--- config.mk ---
export PLATFORM = asap7
export DESIGN_NAME = alu_operand_mux_pipe
export DESIGN_NICKNAME = d
export VERILOG_FILES = /design/src/rtl/alu_opmux_pkg.sv /design/src/rtl/alu_operand_mux_pipe_skid.sv /design/src/rtl/alu_operand_mux_pipe.sv
export SDC_FILE = /design/constraint.sdc
export NUM_CORES = 1
export LEC_CHECK = 0
export BUFFER_PORTS_ARGS = -buffer_cell BUFx2_ASAP7_75t_R
export CORE_UTILIZATION = 45
export CORNER = TC
export CTS_BUF_LIST = BUFx8_ASAP7_75t_R BUFx16f_ASAP7_75t_R
export CTS_CLUSTER_SIZE = 20
export DETAILED_ROUTE_END_ITERATION = 16
export PLACE_DENSITY = 0.71
export SKIP_CTS_REPAIR_TIMING = 1
export SYNTH_ARGS = -nofsm -noshare
export SYNTH_HDL_FRONTEND = slang
export SYNTH_HIERARCHICAL = 1
export SYNTH_MINIMUM_KEEP_SIZE = 0
export SYNTH_SLANG_ARGS = --single-unit
--- constraint.sdc ---
# times in ps, capacitances in fF
create_clock -name clk -period 470 [get_ports clk]
set_input_delay 47 -clock clk [delete_from_list [all_inputs] [get_ports clk]]
set_output_delay 47 -clock clk [all_outputs]
set_load 5 [all_outputs]
--- src/rtl/alu_opmux_pkg.sv ---
// Shared types and defaults for the ALU operand multiplexer pipeline.
package alu_opmux_pkg;

  typedef enum logic [1:0] {
    ST_EMPTY,
    ST_ONE,
    ST_FULL
  } buf_state_e;

  localparam int unsigned OPMUX_CONST_IDX_DEF = 1;
  localparam int unsigned OPMUX_CONST_VAL_DEF = 4;
  localparam int          OPMUX_DATA_W_DEF    = 32;
  localparam int          OPMUX_SEL_W_DEF     = 2;

  // Reference layout of one buffered entry at the default widths.
  typedef struct packed {
    logic [OPMUX_DATA_W_DEF-1:0] data;
    logic [OPMUX_SEL_W_DEF-1:0]  sel;
    logic                        err;
  } opmux_entry_t;

  function automatic int entry_w(int dw, int sw);
    return dw + sw + 1;
  endfunction

endpackage

--- src/rtl/alu_operand_mux_pipe_skid.sv ---
// Generic 2-entry valid/ready skid buffer; in_ready_o decodes registered state only.
module skid_buffer_2
  import alu_opmux_pkg::*;
#(
  parameter int W = 8
) (
  input  logic         clk,
  input  logic         reset,
  input  logic         in_valid_i,
  output logic         in_ready_o,
  input  logic [W-1:0] in_data_i,
  output logic         out_valid_o,
  input  logic         out_ready_i,
  output logic [W-1:0] out_data_o
);

  buf_state_e   state_q, state_d;
  logic [W-1:0] main_q, main_d;
  logic [W-1:0] skid_q, skid_d;
  logic         accept, consume;

  assign in_ready_o  = (state_q != ST_FULL);
  assign out_valid_o = (state_q != ST_EMPTY);
  assign out_data_o  = main_q;
  assign accept      = in_valid_i && in_ready_o;
  assign consume     = out_valid_o && out_ready_i;

  always_comb begin
    state_d = state_q;
    main_d  = main_q;
    skid_d  = skid_q;
    case (state_q)
      ST_EMPTY: begin
        if (accept) begin
          main_d  = in_data_i;
          state_d = ST_ONE;
        end
      end
      ST_ONE: begin
        if (accept && consume) begin
          main_d = in_data_i;
        end else if (accept) begin
          skid_d  = in_data_i;
          state_d = ST_FULL;
        end else if (consume) begin
          state_d = ST_EMPTY;
        end
      end
      ST_FULL: begin
        if (consume) begin
          main_d  = skid_q;
          state_d = ST_ONE;
        end
      end
      default: state_d = ST_EMPTY;
    endcase
  end

  // Data is cleared on reset too so the outputs read zero while held in reset.
  always_ff @(posedge clk or negedge reset) begin
    if (!reset) begin
      state_q <= ST_EMPTY;
      main_q  <= '0;
      skid_q  <= '0;
    end else begin
      state_q <= state_d;
      main_q  <= main_d;
      skid_q  <= skid_d;
    end
  end

endmodule

--- src/rtl/alu_operand_mux_pipe.sv ---
// N-way ALU operand select with constant slot, registered through a 2-entry skid buffer.
// Optional ALU_OPMUX_PERF_EN adds saturating transfer/stall counters.
module alu_operand_mux_pipe
  import alu_opmux_pkg::*;
#(
  parameter int          DATA_W    = OPMUX_DATA_W_DEF,
  parameter int          NUM_SRC   = 4,
  parameter int unsigned CONST_IDX = OPMUX_CONST_IDX_DEF,
  parameter int unsigned CONST_VAL = OPMUX_CONST_VAL_DEF,
  localparam int         SEL_W     = $clog2(NUM_SRC)
) (
  input  logic                      clk,
  input  logic                      reset,
  input  logic                      in_valid,
  output logic                      in_ready,
  input  logic [SEL_W-1:0]          sel,
  input  logic [NUM_SRC*DATA_W-1:0] src_bus,
  output logic                      out_valid,
  input  logic                      out_ready,
  output logic [DATA_W-1:0]         out_data,
  output logic [SEL_W-1:0]          out_sel,
  output logic                      sel_err
`ifdef ALU_OPMUX_PERF_EN
  ,
  output logic [15:0]               perf_xfer_cnt,
  output logic [15:0]               perf_stall_cnt
`endif
);

  typedef struct packed {
    logic [DATA_W-1:0] data;
    logic [SEL_W-1:0]  sel;
    logic              err;
  } entry_t;

  localparam int ENTRY_W = entry_w(DATA_W, SEL_W);

  entry_t sel_entry, out_entry;

  // Constant slot wins over the bus; codes past NUM_SRC (incl. unused upper codes) flag an error.
  function automatic entry_t select_src(logic [SEL_W-1:0] s, logic [NUM_SRC*DATA_W-1:0] bus);
    entry_t e;
    e.data = '0;
    e.sel  = s;
    e.err  = 1'b0;
    if (int'(s) == CONST_IDX) begin
      e.data = DATA_W'(CONST_VAL);
    end else if (int'(s) >= NUM_SRC) begin
      e.err = 1'b1;
    end else begin
      for (int k = 0; k < NUM_SRC; k++) begin
        if (int'(s) == k) e.data = bus[k*DATA_W +: DATA_W];
      end
    end
    return e;
  endfunction

  assign sel_entry = select_src(sel, src_bus);

  skid_buffer_2 #(.W(ENTRY_W)) u_skid (
    .clk         (clk),
    .reset       (reset),
    .in_valid_i  (in_valid),
    .in_ready_o  (in_ready),
    .in_data_i   (sel_entry),
    .out_valid_o (out_valid),
    .out_ready_i (out_ready),
    .out_data_o  (out_entry)
  );

  assign out_data = out_entry.data;
  assign out_sel  = out_entry.sel;
  assign sel_err  = out_entry.err;

`ifdef ALU_OPMUX_PERF_EN
  logic [15:0] xfer_q, xfer_d, stall_q, stall_d;

  function automatic logic [15:0] sat_inc16(logic [15:0] v);
    return (v == 16'hFFFF) ? v : v + 16'd1;
  endfunction

  always_comb begin
    xfer_d  = xfer_q;
    stall_d = stall_q;
    if (out_valid && out_ready)  xfer_d  = sat_inc16(xfer_q);
    if (out_valid && !out_ready) stall_d = sat_inc16(stall_q);
  end

  always_ff @(posedge clk or negedge reset) begin
    if (!reset) begin
      xfer_q  <= '0;
      stall_q <= '0;
    end else begin
      xfer_q  <= xfer_d;
      stall_q <= stall_d;
    end
  end

  assign perf_xfer_cnt  = xfer_q;
  assign perf_stall_cnt = stall_q;
`endif

endmodule
Yosys cells after proc, flatten, opt, wreduce, memory -nomap -nowiden

Index checks and enable logic that the tools add are counted.
Widths: inputs -> output; s select.

Register bits after elaboration: 71
Input port bits: 134
Output and inout bits: 37
Logic and storage cells: 41

Eq/ne operators: 12
Mux-type cells: 15
Bitwise logic cells: 1
Reductions and logical operators: 10

Operators with widths:

| cell               | number |
|---|---|
| $mux 32            | 5 |
| $mux 35            | 3 |
| $pmux 35 s3        | 1 |
| $mux 2             | 5 |
| $reduce_and 4->1   | 2 |
| $eq 2x1->1 const B | 3 |
| $eq 2x2->1 const B | 3 |
| $ne 2x1->1 const B | 3 |
| $pmux 2 s3         | 1 |
| $logic_not 2->1    | 2 |
| $ne 2x2->1 const B | 2 |
| $logic_and 1x1->1  | 3 |
| $ne 3x1->1 const B | 1 |
| $reduce_and 3->1   | 1 |
| $reduce_bool 3->1  | 1 |
| $reduce_bool 2->1  | 1 |
| $not 1->1          | 1 |

Logic depth before layout (Yosys ltp)

Gate-level depths: netlist (run 1).

Depth after elaboration: 8
Mapped depth: 6

Hierarchy

Netlist (run 1), hierarchy kept.

Modules (own cells, without submodules):

| module               | instances | cells an instance | area each (sq um) |
|---|---|---|---|
| skid_buffer_2        | 1         | 406               | 63.365 |
| alu_operand_mux_pipe | 1         | 113               | 11.504 |

Worst setup path after synthesis (run 1)

Ideal clock, no wire load.

Path type: register -> register
Start: register u_skid.state_q[0]
End: register u_skid.main_q[0], in the netlist u_skid/out_data_o[0]
Setup time: 19.0 ps
Arrival: 237.4 ps
Data required time: 451.0 ps
Slack: 213.6 ps
Stages on the path, launching flop included: 6
Period minus slack after synthesis: 256.4 ps
Cell sequence: DFFASRHQNx1 -> OA211x2 -> BUFx6f -> AOI21x1 -> BUFx6f -> OA31x2

Word-level cells in the longest chain between the ends: 5
Elaborated cells between the ends (all ways): 14

RTL lines:

| item                                            | RTL line                                                         | source |
|---|---|---|
| start, declared                                 | alu_operand_mux_pipe_skid.sv:17                                  | `buf_state_e state_q, state_d;` |
| start signal, assigned                          | alu_operand_mux_pipe_skid.sv:66                                  | `state_q <= state_d;` |
| $ne 2x2->1 or $reduce_bool 2->1 (tied branches) | alu_operand_mux_pipe_skid.sv:22, alu_operand_mux_pipe_skid.sv:23 |  |
| $logic_and 1x1->1, on equally long branches     | alu_operand_mux_pipe_skid.sv:25, alu_operand_mux_pipe_skid.sv:26 |  |
| $logic_and 1x1->1                               | alu_operand_mux_pipe_skid.sv:40                                  | `if (accept && consume) begin` |
| $ne 2x1->1 (no line)                            | -                                                                |  |
| $reduce_and 4->1 (no line)                      | -                                                                |  |
| end signal, assigned                            | alu_operand_mux_pipe_skid.sv:67                                  | `main_q <= main_d;` |
| end, declared                                   | alu_operand_mux_pipe_skid.sv:18                                  | `logic [W-1:0] main_q, main_d;` |

Several ways; a longest one is shown, not always the timed one.
A chain may end at the register's enable or synchronous reset.

Final worst setup path (run 1)

Start: register u_skid.state_q[1]
End: output port in_ready

Word-level cells in the longest chain between the ends: 1

RTL lines:

| item          | RTL line                        | source |
|---|---|---|
| $ne 2x2->1    | alu_operand_mux_pipe_skid.sv:22 | `assign in_ready_o = (state_q != ST_FULL);` |
| end, declared | alu_operand_mux_pipe.sv:15      | `output logic in_ready,` |

Every way passes these cells.

==> results.txt, run 1 <==
* Maximum Capacitance Violations: 0
* Final worst slack: just over 100 ps
* Max-slew headroom at the worst pin: ~27%
- Clock tree synthesis inserted a total of 9 buffers.
- Dividing the detail-routed via count by the number of cells gives 7.00.
- For the pin with the worst max-slew slack, the measured transition is ~230 ps.
- The detail route stage leaves a number of antenna-violating nets equal to 0.
- TritonCTS built the clock tree.
* Post-detailed-placement half-perimeter wirelength: between 1 and 1.5 mm
- Root Buffer Master: BUFx8_ASAP7_75t_R
- Most frequent cell after synthesis: INVx1_ASAP7_75t_R
* Area of the mapped netlist: 74.9 sq um
* First-pass detailed-route iteration total: 3
- Input and output buffers added on the ports amount to 138.
- Worst Path Class, Setup: reg -> out
* Share of the yosys chip area belonging to registers: a little over a third
- The routed design could run at a clock period as short as between 300 and 400 ps.
* Kind of path behind the tightest hold check: in -> reg
* Max Clock Freq: around 2700 MHz
- For the worst setup path, the data required time is 423 ps.
- The placed instances occupy a cell area of 88.2 sq um.
- The worst setup path is launched from a flip-flop.
* Sw frac: 37.8%
- Clock Sinks: between 70 and 80
- For this block, wires on M2 add up to about 600 um.
* M3 wire length: roughly 870 um
* Die extent in y: between 10 and 15 um
- Total DRC errors in the routed layout: 0
- Area growth syn-to-layout: 20.6%
- The initialized floorplan defines 47 standard-cell rows.
- Counting instances in the post-synthesis netlist gives the leading cell types as INVx1_ASAP7_75t_R, DFFASRHQNx1_ASAP7_75t_R, AND3x1_ASAP7_75t_R.
- For this run, the total global-route usage over all layers was measured as around a tenth.
- Number of endpoints failing setup at the final stage: 0
- Net Switching: 0.299 mW
- For the worst setup path, the data arrival time is roughly 320 ps.
- Averaged over all synthesized cells, the footprint is between 0.1 and 0.15 sq um.
- Hold Fails Final Rpt: 0
- Initial cell density of the core: 45.9%
* 1st-iter DRT viols: between 100 and 150
- Summed over all cells, the static leakage comes to between 50 and 60 nW.
- Synth async-reset ratio: between 90% and 100%
- Summed over all layers, the global routing overflow is 0.
- Power per Cell Area: between 8000 and 9000 mW/mm^2
* Clock share of power: roughly 18%
* Clock H-tree levels: 3
- IR drop worst, VDD: 2.63 mV
* Largest cells by area after synthesis: DFFASRHQNx1_ASAP7_75t_R, AO211x2_ASAP7_75t_R, OA31x2_ASAP7_75t_R
- Final number of max-transition violations: 0
- Flip-flop and latch count after synthesis: 72
- In the final layout, the share of cells above drive strength 1 is between 40% and 50%.
- Setup repair after global routing left no endpoint under its margin.
* Setup TNS: 0 ps
* Run status: completed
- The biggest area contributor in the post-synthesis netlist is DFFASRHQNx1_ASAP7_75t_R.
- The slowest stage of the critical path is the DFFASRHQNx1_ASAP7_75t_R cell.
* Routed length per instance: 2.17 um
- Summing over every cut layer, the via total after detailed routing is between 5000 and 6000.
- Entering global routing, the biggest net connects 49 pins.
- Combinational share of power: roughly half
- Core ar.: between 150 and 200 sq um
- Clock slew at the register clock pins of the worst setup and hold paths: between 10 and 15 ps
- After synthesis, the netlist uses 22 different library cells.
- The number of antenna diodes in the final layout is 0.
* Post-place setup slack: approximately 110 ps
* Largest driver fanout on the critical path: 48
- The final critical path takes up 77.9% of the cycle.
- Crit-path leading delay family: buffers and inverters
* Post-synth top area share: a little over a third
- Wires add up to ~1.7 mm.
- The via count of the first global-routing pass came to 5614.
- Max Clock Skew: 2.52 ps
- The completed layout was analyzed and its total power is 0.789 mW.
- Critical Path, Cell by Cell: INVx2 -> BUFx10 -> NAND2x1 -> BUFx2
- At the end of routability-driven placement, the weighted congestion stood at 0.546.
* Routed M4 length: roughly 160 um
- Slowest cell delay on critical path: between 60 and 70 ps
* Internal power contribution: 0.490 mW
- The finished cells cover 90.3 sq um.
- For this run, the number of standard cells in the final layout without fillers is 803.
- Post-synthesis instance total: 519
* Critical path buffer and inverter count: 3
* Part of the total power dissipated in sequential elements: 34.1%
* Synth warn: 33
- Total Die Area: 222 sq um
* Die Span X: ~15 um
* Clock latency of the later-clocked register in the worst-skew pair: ~53 ps
* Worst setup EP type: output port
- After detailed placement, the design holds a cell count of about 800.
- The first global-routing pass estimated 2.77 mm of wire.
- Layout net count: 838
- No sink is reached through more buffers than the 2 on the longest clock path.
- Top flip-flop cell by instance count after synthesis: DFFASRHQNx1_ASAP7_75t_R
* Count of boundary I/O pins: between 150 and 200
-- state kept, by name, indices dropped and copies added, names as in the netlist --
register	count
u_skid/out_data_o	35
u_skid/skid_q	35
u_skid/state_q	2
-- layout by cell type (no fill, tap or decap), types with 2 or more instances in the layout --
cell,synthesis,routed
BUFx2_ASAP7_75t_R,39,138
INVx1_ASAP7_75t_R,75,77
DFFASRHQNx1_ASAP7_75t_R,72,72
TIEHIx1_ASAP7_75t_R,1,72
AND3x1_ASAP7_75t_R,70,70
AO21x1_ASAP7_75t_R,69,69
AND2x2_ASAP7_75t_R,36,36
OA21x2_ASAP7_75t_R,35,35
AO211x2_ASAP7_75t_R,35,35
OA31x2_ASAP7_75t_R,35,35
AO22x2_ASAP7_75t_R,31,31
BUFx3_ASAP7_75t_R,6,11
BUFx8_ASAP7_75t_R,0,10
INVx2_ASAP7_75t_R,1,3
NAND2x1_ASAP7_75t_R,3,3
INVx3_ASAP7_75t_R,0,2
TIELOx1_ASAP7_75t_R,1,2
-- final timing paths --
check                                  start               endpoint  slack, ps  cells past startpoint
hold reg to reg            u_skid/skid_q[10]      u_skid/skid_q[10]         70                      2
hold / removal                     out_ready      u_skid/state_q[1]         10                      2
min in group asynchronous              reset      u_skid/skid_q[12]         22                      1
setup / recovery           u_skid/state_q[1]               in_ready        104                      4
setup reg to reg           u_skid/state_q[1]  u_skid/out_data_o[11]        104                      5
max in group asynchronous              reset  u_skid/out_data_o[11]        325                      2
-- layout make-up --
type                            count  area (sq um)
Clock buffer                       10          1.75
Clock inverter                      6         0.335
Fill cell                         857          72.8
Inverter                           76          3.35
Multi-Input combinational cell    320          40.2
Sequential cell                    72          27.3
Tap cell                           94          2.74
Tie cell                           74          3.24
Timing Repair Buffer              151          11.4
-- per-stage QoR --
step / utilization (%) / hold slack, ps
finish: 55.4 / 10.3
global route: 55.4 / 8.55
CTS: 55.4 / 8.65
detailed placement: 54.1 / 67.5
global placement: 54.1 / 67.4
floorplan: - / 25.8
-- kinds of logic (layout without fill, tap and decap cells) --
family / Yosys count / in the layout / synth area share, %
AOI/OAI and AO/OA: 210 / 210 / 40.8
buffers and inverters: 125 / 243 / 9.74
and+or+nand+nor: 110 / 110 / 12.9
DFF: 72 / 72 / 36.5
other: 2 / 74 / 0.117
-- power groups by stage --
stage / registers (mW) / logic [mW] / clock network, mW
3_5_place_dp: 0.273 / 0.379 / 0
6_report: 0.269 / 0.380 / 0.141
5_1_grt: 0.271 / 0.396 / 0.148
4_1_cts: 0.269 / 0.381 / 0.141
3_3_place_gp: 0.272 / 0.375 / 0
2_1_floorplan: 0.271 / 0.304 / 0
-- routing by layer --
metal	global-route usage (%)	vias to the layer above
M3	19.9	370
M6	0	0
M4	2.41	108
M5	5.01	2
M2	19.8	3028
M1	-	2113
M7	0	-
Note: power is estimated with default switching activity, not from simulation.
==> inputs of run 2 (changes only) <==
Clock period 470 ps to 360 ps, I/O delays scaled along.
==> run 2 against run 1 <==
  * Die area unchanged
  * Sequential share of layout area down 0.21 points
  * Sequential power is 31% higher
  * Global-route usage about the same
  * Flip-flop and latch count unchanged
  * Cell area up 0.71%
  * Largest cell class unchanged
  * Setup slack got worse by 58 ps
  * Hold slack better by 6.5 ps
  * Clock skew hardly changed
  * Critical path depth unchanged
  * Final cell count increased by 0.62%
  * Largest power group unchanged
==> results.txt, run 2 (synthesized netlist as in run 1, its figures left out) <==
* Run status: completed
* Setup TNS: 0 ps (unchanged)
* Wire length of the first global-routing pass: 2.78 mm (+0.58%)
- Depth of the most critical reg-to-reg path: 4 (-1)
- IR drop worst, VDD: 2.83 mV (+7.4%)
* # rows: 47 (unchanged)
- The cell depth of the worst hold path is 3 (+1).
* Slowest cell delay on critical path: 73 ps (+11 ps)
- The average wire length per cell after detail routing was 2.15 um (-0.90%).
- Worst Path Class, Setup: reg -> out
* Worst Path Required: 324 ps (-99 ps)
* WL M2: 583 um (-0.17%)
* Kind of path behind the tightest hold check: in -> reg
- The largest fanout on the critical path is 72 (+50%).
- Core ar.: 163 sq um (unchanged)
* Count of antenna diodes in the layout: 0 (unchanged)
- Minimum setup slack among reg-to-reg paths: 80 ps (-24 ps)
* Power per Cell Area: 11500 mW/mm^2 (+31%)
- The worst-case clock skew was 2.55 ps (+0.0298 ps).
- Clock share of power: 18.7% (+0.9 points)
- Number of buffers on the longest clock path: 2 (unchanged)
* Count of boundary I/O pins: 171 (unchanged)
- The total number of H-tree levels is 3 (unchanged).
- Setup repair after global routing missed its margin: false
- The global-route track usage on M4 is 2.56% (+0.14 points).
- Terminating pin of the worst hold path: u_skid/state_q[1]
- The M2 capacity usage during global routing was 19.2% (-0.56 points).
- Combined global-route utilization of all metal layers: 9.69% (+0.042 points)
- Crit-path leading delay family: buffers and inverters
- Overall power consumption: 1.04 mW (+32%)
- In this run the critical register-to-register path is captured at u_skid/out_data_o[12].
- The global-route congestion overflow total was 0 (unchanged).
* Initial cell density of the core: 45.9% (unchanged)
- Static power due to leakage: 59.0 nW (+1.6%)
* Maximum Capacitance Violations: 0 (unchanged)
* Sw frac: 37.0% (-0.79 points)
- First-pass detailed-route iteration total: 4 (+1)
* Total Die Area: 222 sq um (unchanged)
- The number of buffer and inverter instances along the worst setup path came to 3 (unchanged).
* Final Wtd Congestion: 0.548 (+0.35%)
- The relative max-transition margin came to 23.2% (-3.7 points).
- Port Buffers: 138 (unchanged)
- Max Clock Freq: 3180 MHz
* Combinational share of power: 47.6% (-0.5 points)
- The M3 wire length came to 898 um (+2.9%).
* Post-detailed-placement half-perimeter wirelength: 1.23 mm (+3.3%)
- Routing usage on M3: 20.8% (+0.85 points)
- The die boundary height is 14.9 um (unchanged).
* Type of element launching the critical path: flip-flop
* Clock slew at the register clock pins of the worst setup and hold paths: 15 ps (about the same)
- Worst Hold Launch: out_ready
- TritonCTS built the clock tree.
* Clock Sinks: 72 (unchanged)
- In this run the most used layer during global routing was M3.
- Area growth syn-to-layout: 21.4%
* Period Utilization, post-route: 87.3%
- The final layout net count was 845 (+0.84%).
* Number of endpoints failing setup at the final stage: 0 (unchanged)
- The number of violations reported at the end of detailed-routing iteration 0 is 175 (+43%).
* Final period demand of the worst path: 314 ps
- Commonest non-fill, non-tap cell in the layout: BUFx2_ASAP7_75t_R
- The final hold violation count was 0 (unchanged).
- Number of buffers inserted during clock tree synthesis: 9 (unchanged)
* Die Span X: 14.9 um (unchanged)
- Tightest Pin Transition: 246 ps (+11.7 ps)
* Max stage delay cell, worst path: DFFASRHQNx1_ASAP7_75t_R
- Data arrival, critical path: 278 ps (-41 ps)
- The sequential group share of total power came to 33.7% (-0.4 points).
- The switching power total is 0.387 mW (+30%).
- CP Depth: 4 (unchanged)
* Clock latency of the later-clocked register in the worst-skew pair: 53 ps (about the same)
- The maximum number of pins on one net before global-route repair came to 73 (+49%).
- The fraction of final layout cells sized beyond drive strength 1 came to 48.5% (+0.50 points).
- Total routed wirelength: 1.74 mm (-0.29%)
- Via count normalized by instance count: 6.90 (-1.5%)
- Root Buffer Master: BUFx8_ASAP7_75t_R
- The top cell types in the final layout, fill and taps aside, are BUFx2_ASAP7_75t_R, INVx1_ASAP7_75t_R, DFFASRHQNx1_ASAP7_75t_R, TIEHIx1_ASAP7_75t_R, AND3x1_ASAP7_75t_R.
- Final core occ: 55.7% (+0.39 points)
* Routed M4 length: 145 um (-8.8%)
- Worst setup EP type: output port
- Count of antenna-violating nets left after detailed routing: 0 (unchanged)
- The max-slew violation count came to 0 (unchanged).
- The via count of the first global-routing pass came to 5616 (+0.036%).
- The via total after detailed routing is 5573 (-0.85%).
* R2r startpoint: u_skid/state_q[1]
* Critical Path, Cell by Cell: INVx2 -> BUFx6f -> NAND2x1 -> BUFx2
* Internal power contribution: 0.657 mW (+34%)
* Total DRC errors in the routed layout: 0 (unchanged)
[run 2: cell count changes in the layout (fill, tap and decap cells not counted), sizes merged]
cell	delta
BUF	+9
INV	-4
[run 2: worst max path at each step]
stage          slack [ps]              start                     to
2_1_floorplan         104  u_skid/state_q[0]   u_skid/out_data_o[0]
3_3_place_gp           88  u_skid/state_q[1]  u_skid/out_data_o[12]
3_5_place_dp           86             sel[1]  u_skid/out_data_o[21]
4_1_cts                44  u_skid/state_q[1]               in_ready
5_1_grt                40  u_skid/state_q[1]               in_ready
6_report               46  u_skid/state_q[1]               in_ready
[run 2: worst reg2reg max path, stage by stage, from the launching register on]
cell and delay, ps:
DFFASRHQNx1_ASAP7_75t_R 75, OA211x2_ASAP7_75t_R 54, AOI21x1_ASAP7_75t_R 45, BUFx3_ASAP7_75t_R 48, OA31x2_ASAP7_75t_R 41
[run 2: per-stage QoR]
step	instances	hold WS (ps)	setup WS (ps)	cell area, sq um
finish	808	16.7	45.8	90.9
global route	808	14.9	39.6	90.9
CTS	807	-2.51	44.0	90.8
detailed placement	793	56.8	85.9	88.7
global placement	793	56.5	88.1	88.7
floorplan	591	14.8	104	78.0
[run 2: layer usage]
layer	part of all wire, %	vias to the layer above
M3	52	352
M4	8.3	109
M2	34	2987
M6	0	0
M5	6.2	0
M7	0	-
M1	-	2125
[run 2: final cells by class]
class / instances / area [sq um]
Clock buffer: 12 / 2.10
Clock inverter: 2 / 0.0875
Fill cell: 889 / 72.2
Inverter: 76 / 3.35
Multi-Input combinational cell: 320 / 40.2
Sequential cell: 72 / 27.3
Tap cell: 94 / 2.74
Tie cell: 74 / 3.24
Timing Repair Buffer: 158 / 11.9
[run 2: power by group through the flow]
stage / Sequential (mW) / Combinational, mW / Clock (mW)
floorplan: 0.354 / 0.397 / 0
global placement: 0.356 / 0.491 / 0
detailed placement: 0.357 / 0.497 / 0
CTS: 0.352 / 0.499 / 0.196
global route: 0.356 / 0.518 / 0.205
finish: 0.352 / 0.497 / 0.195
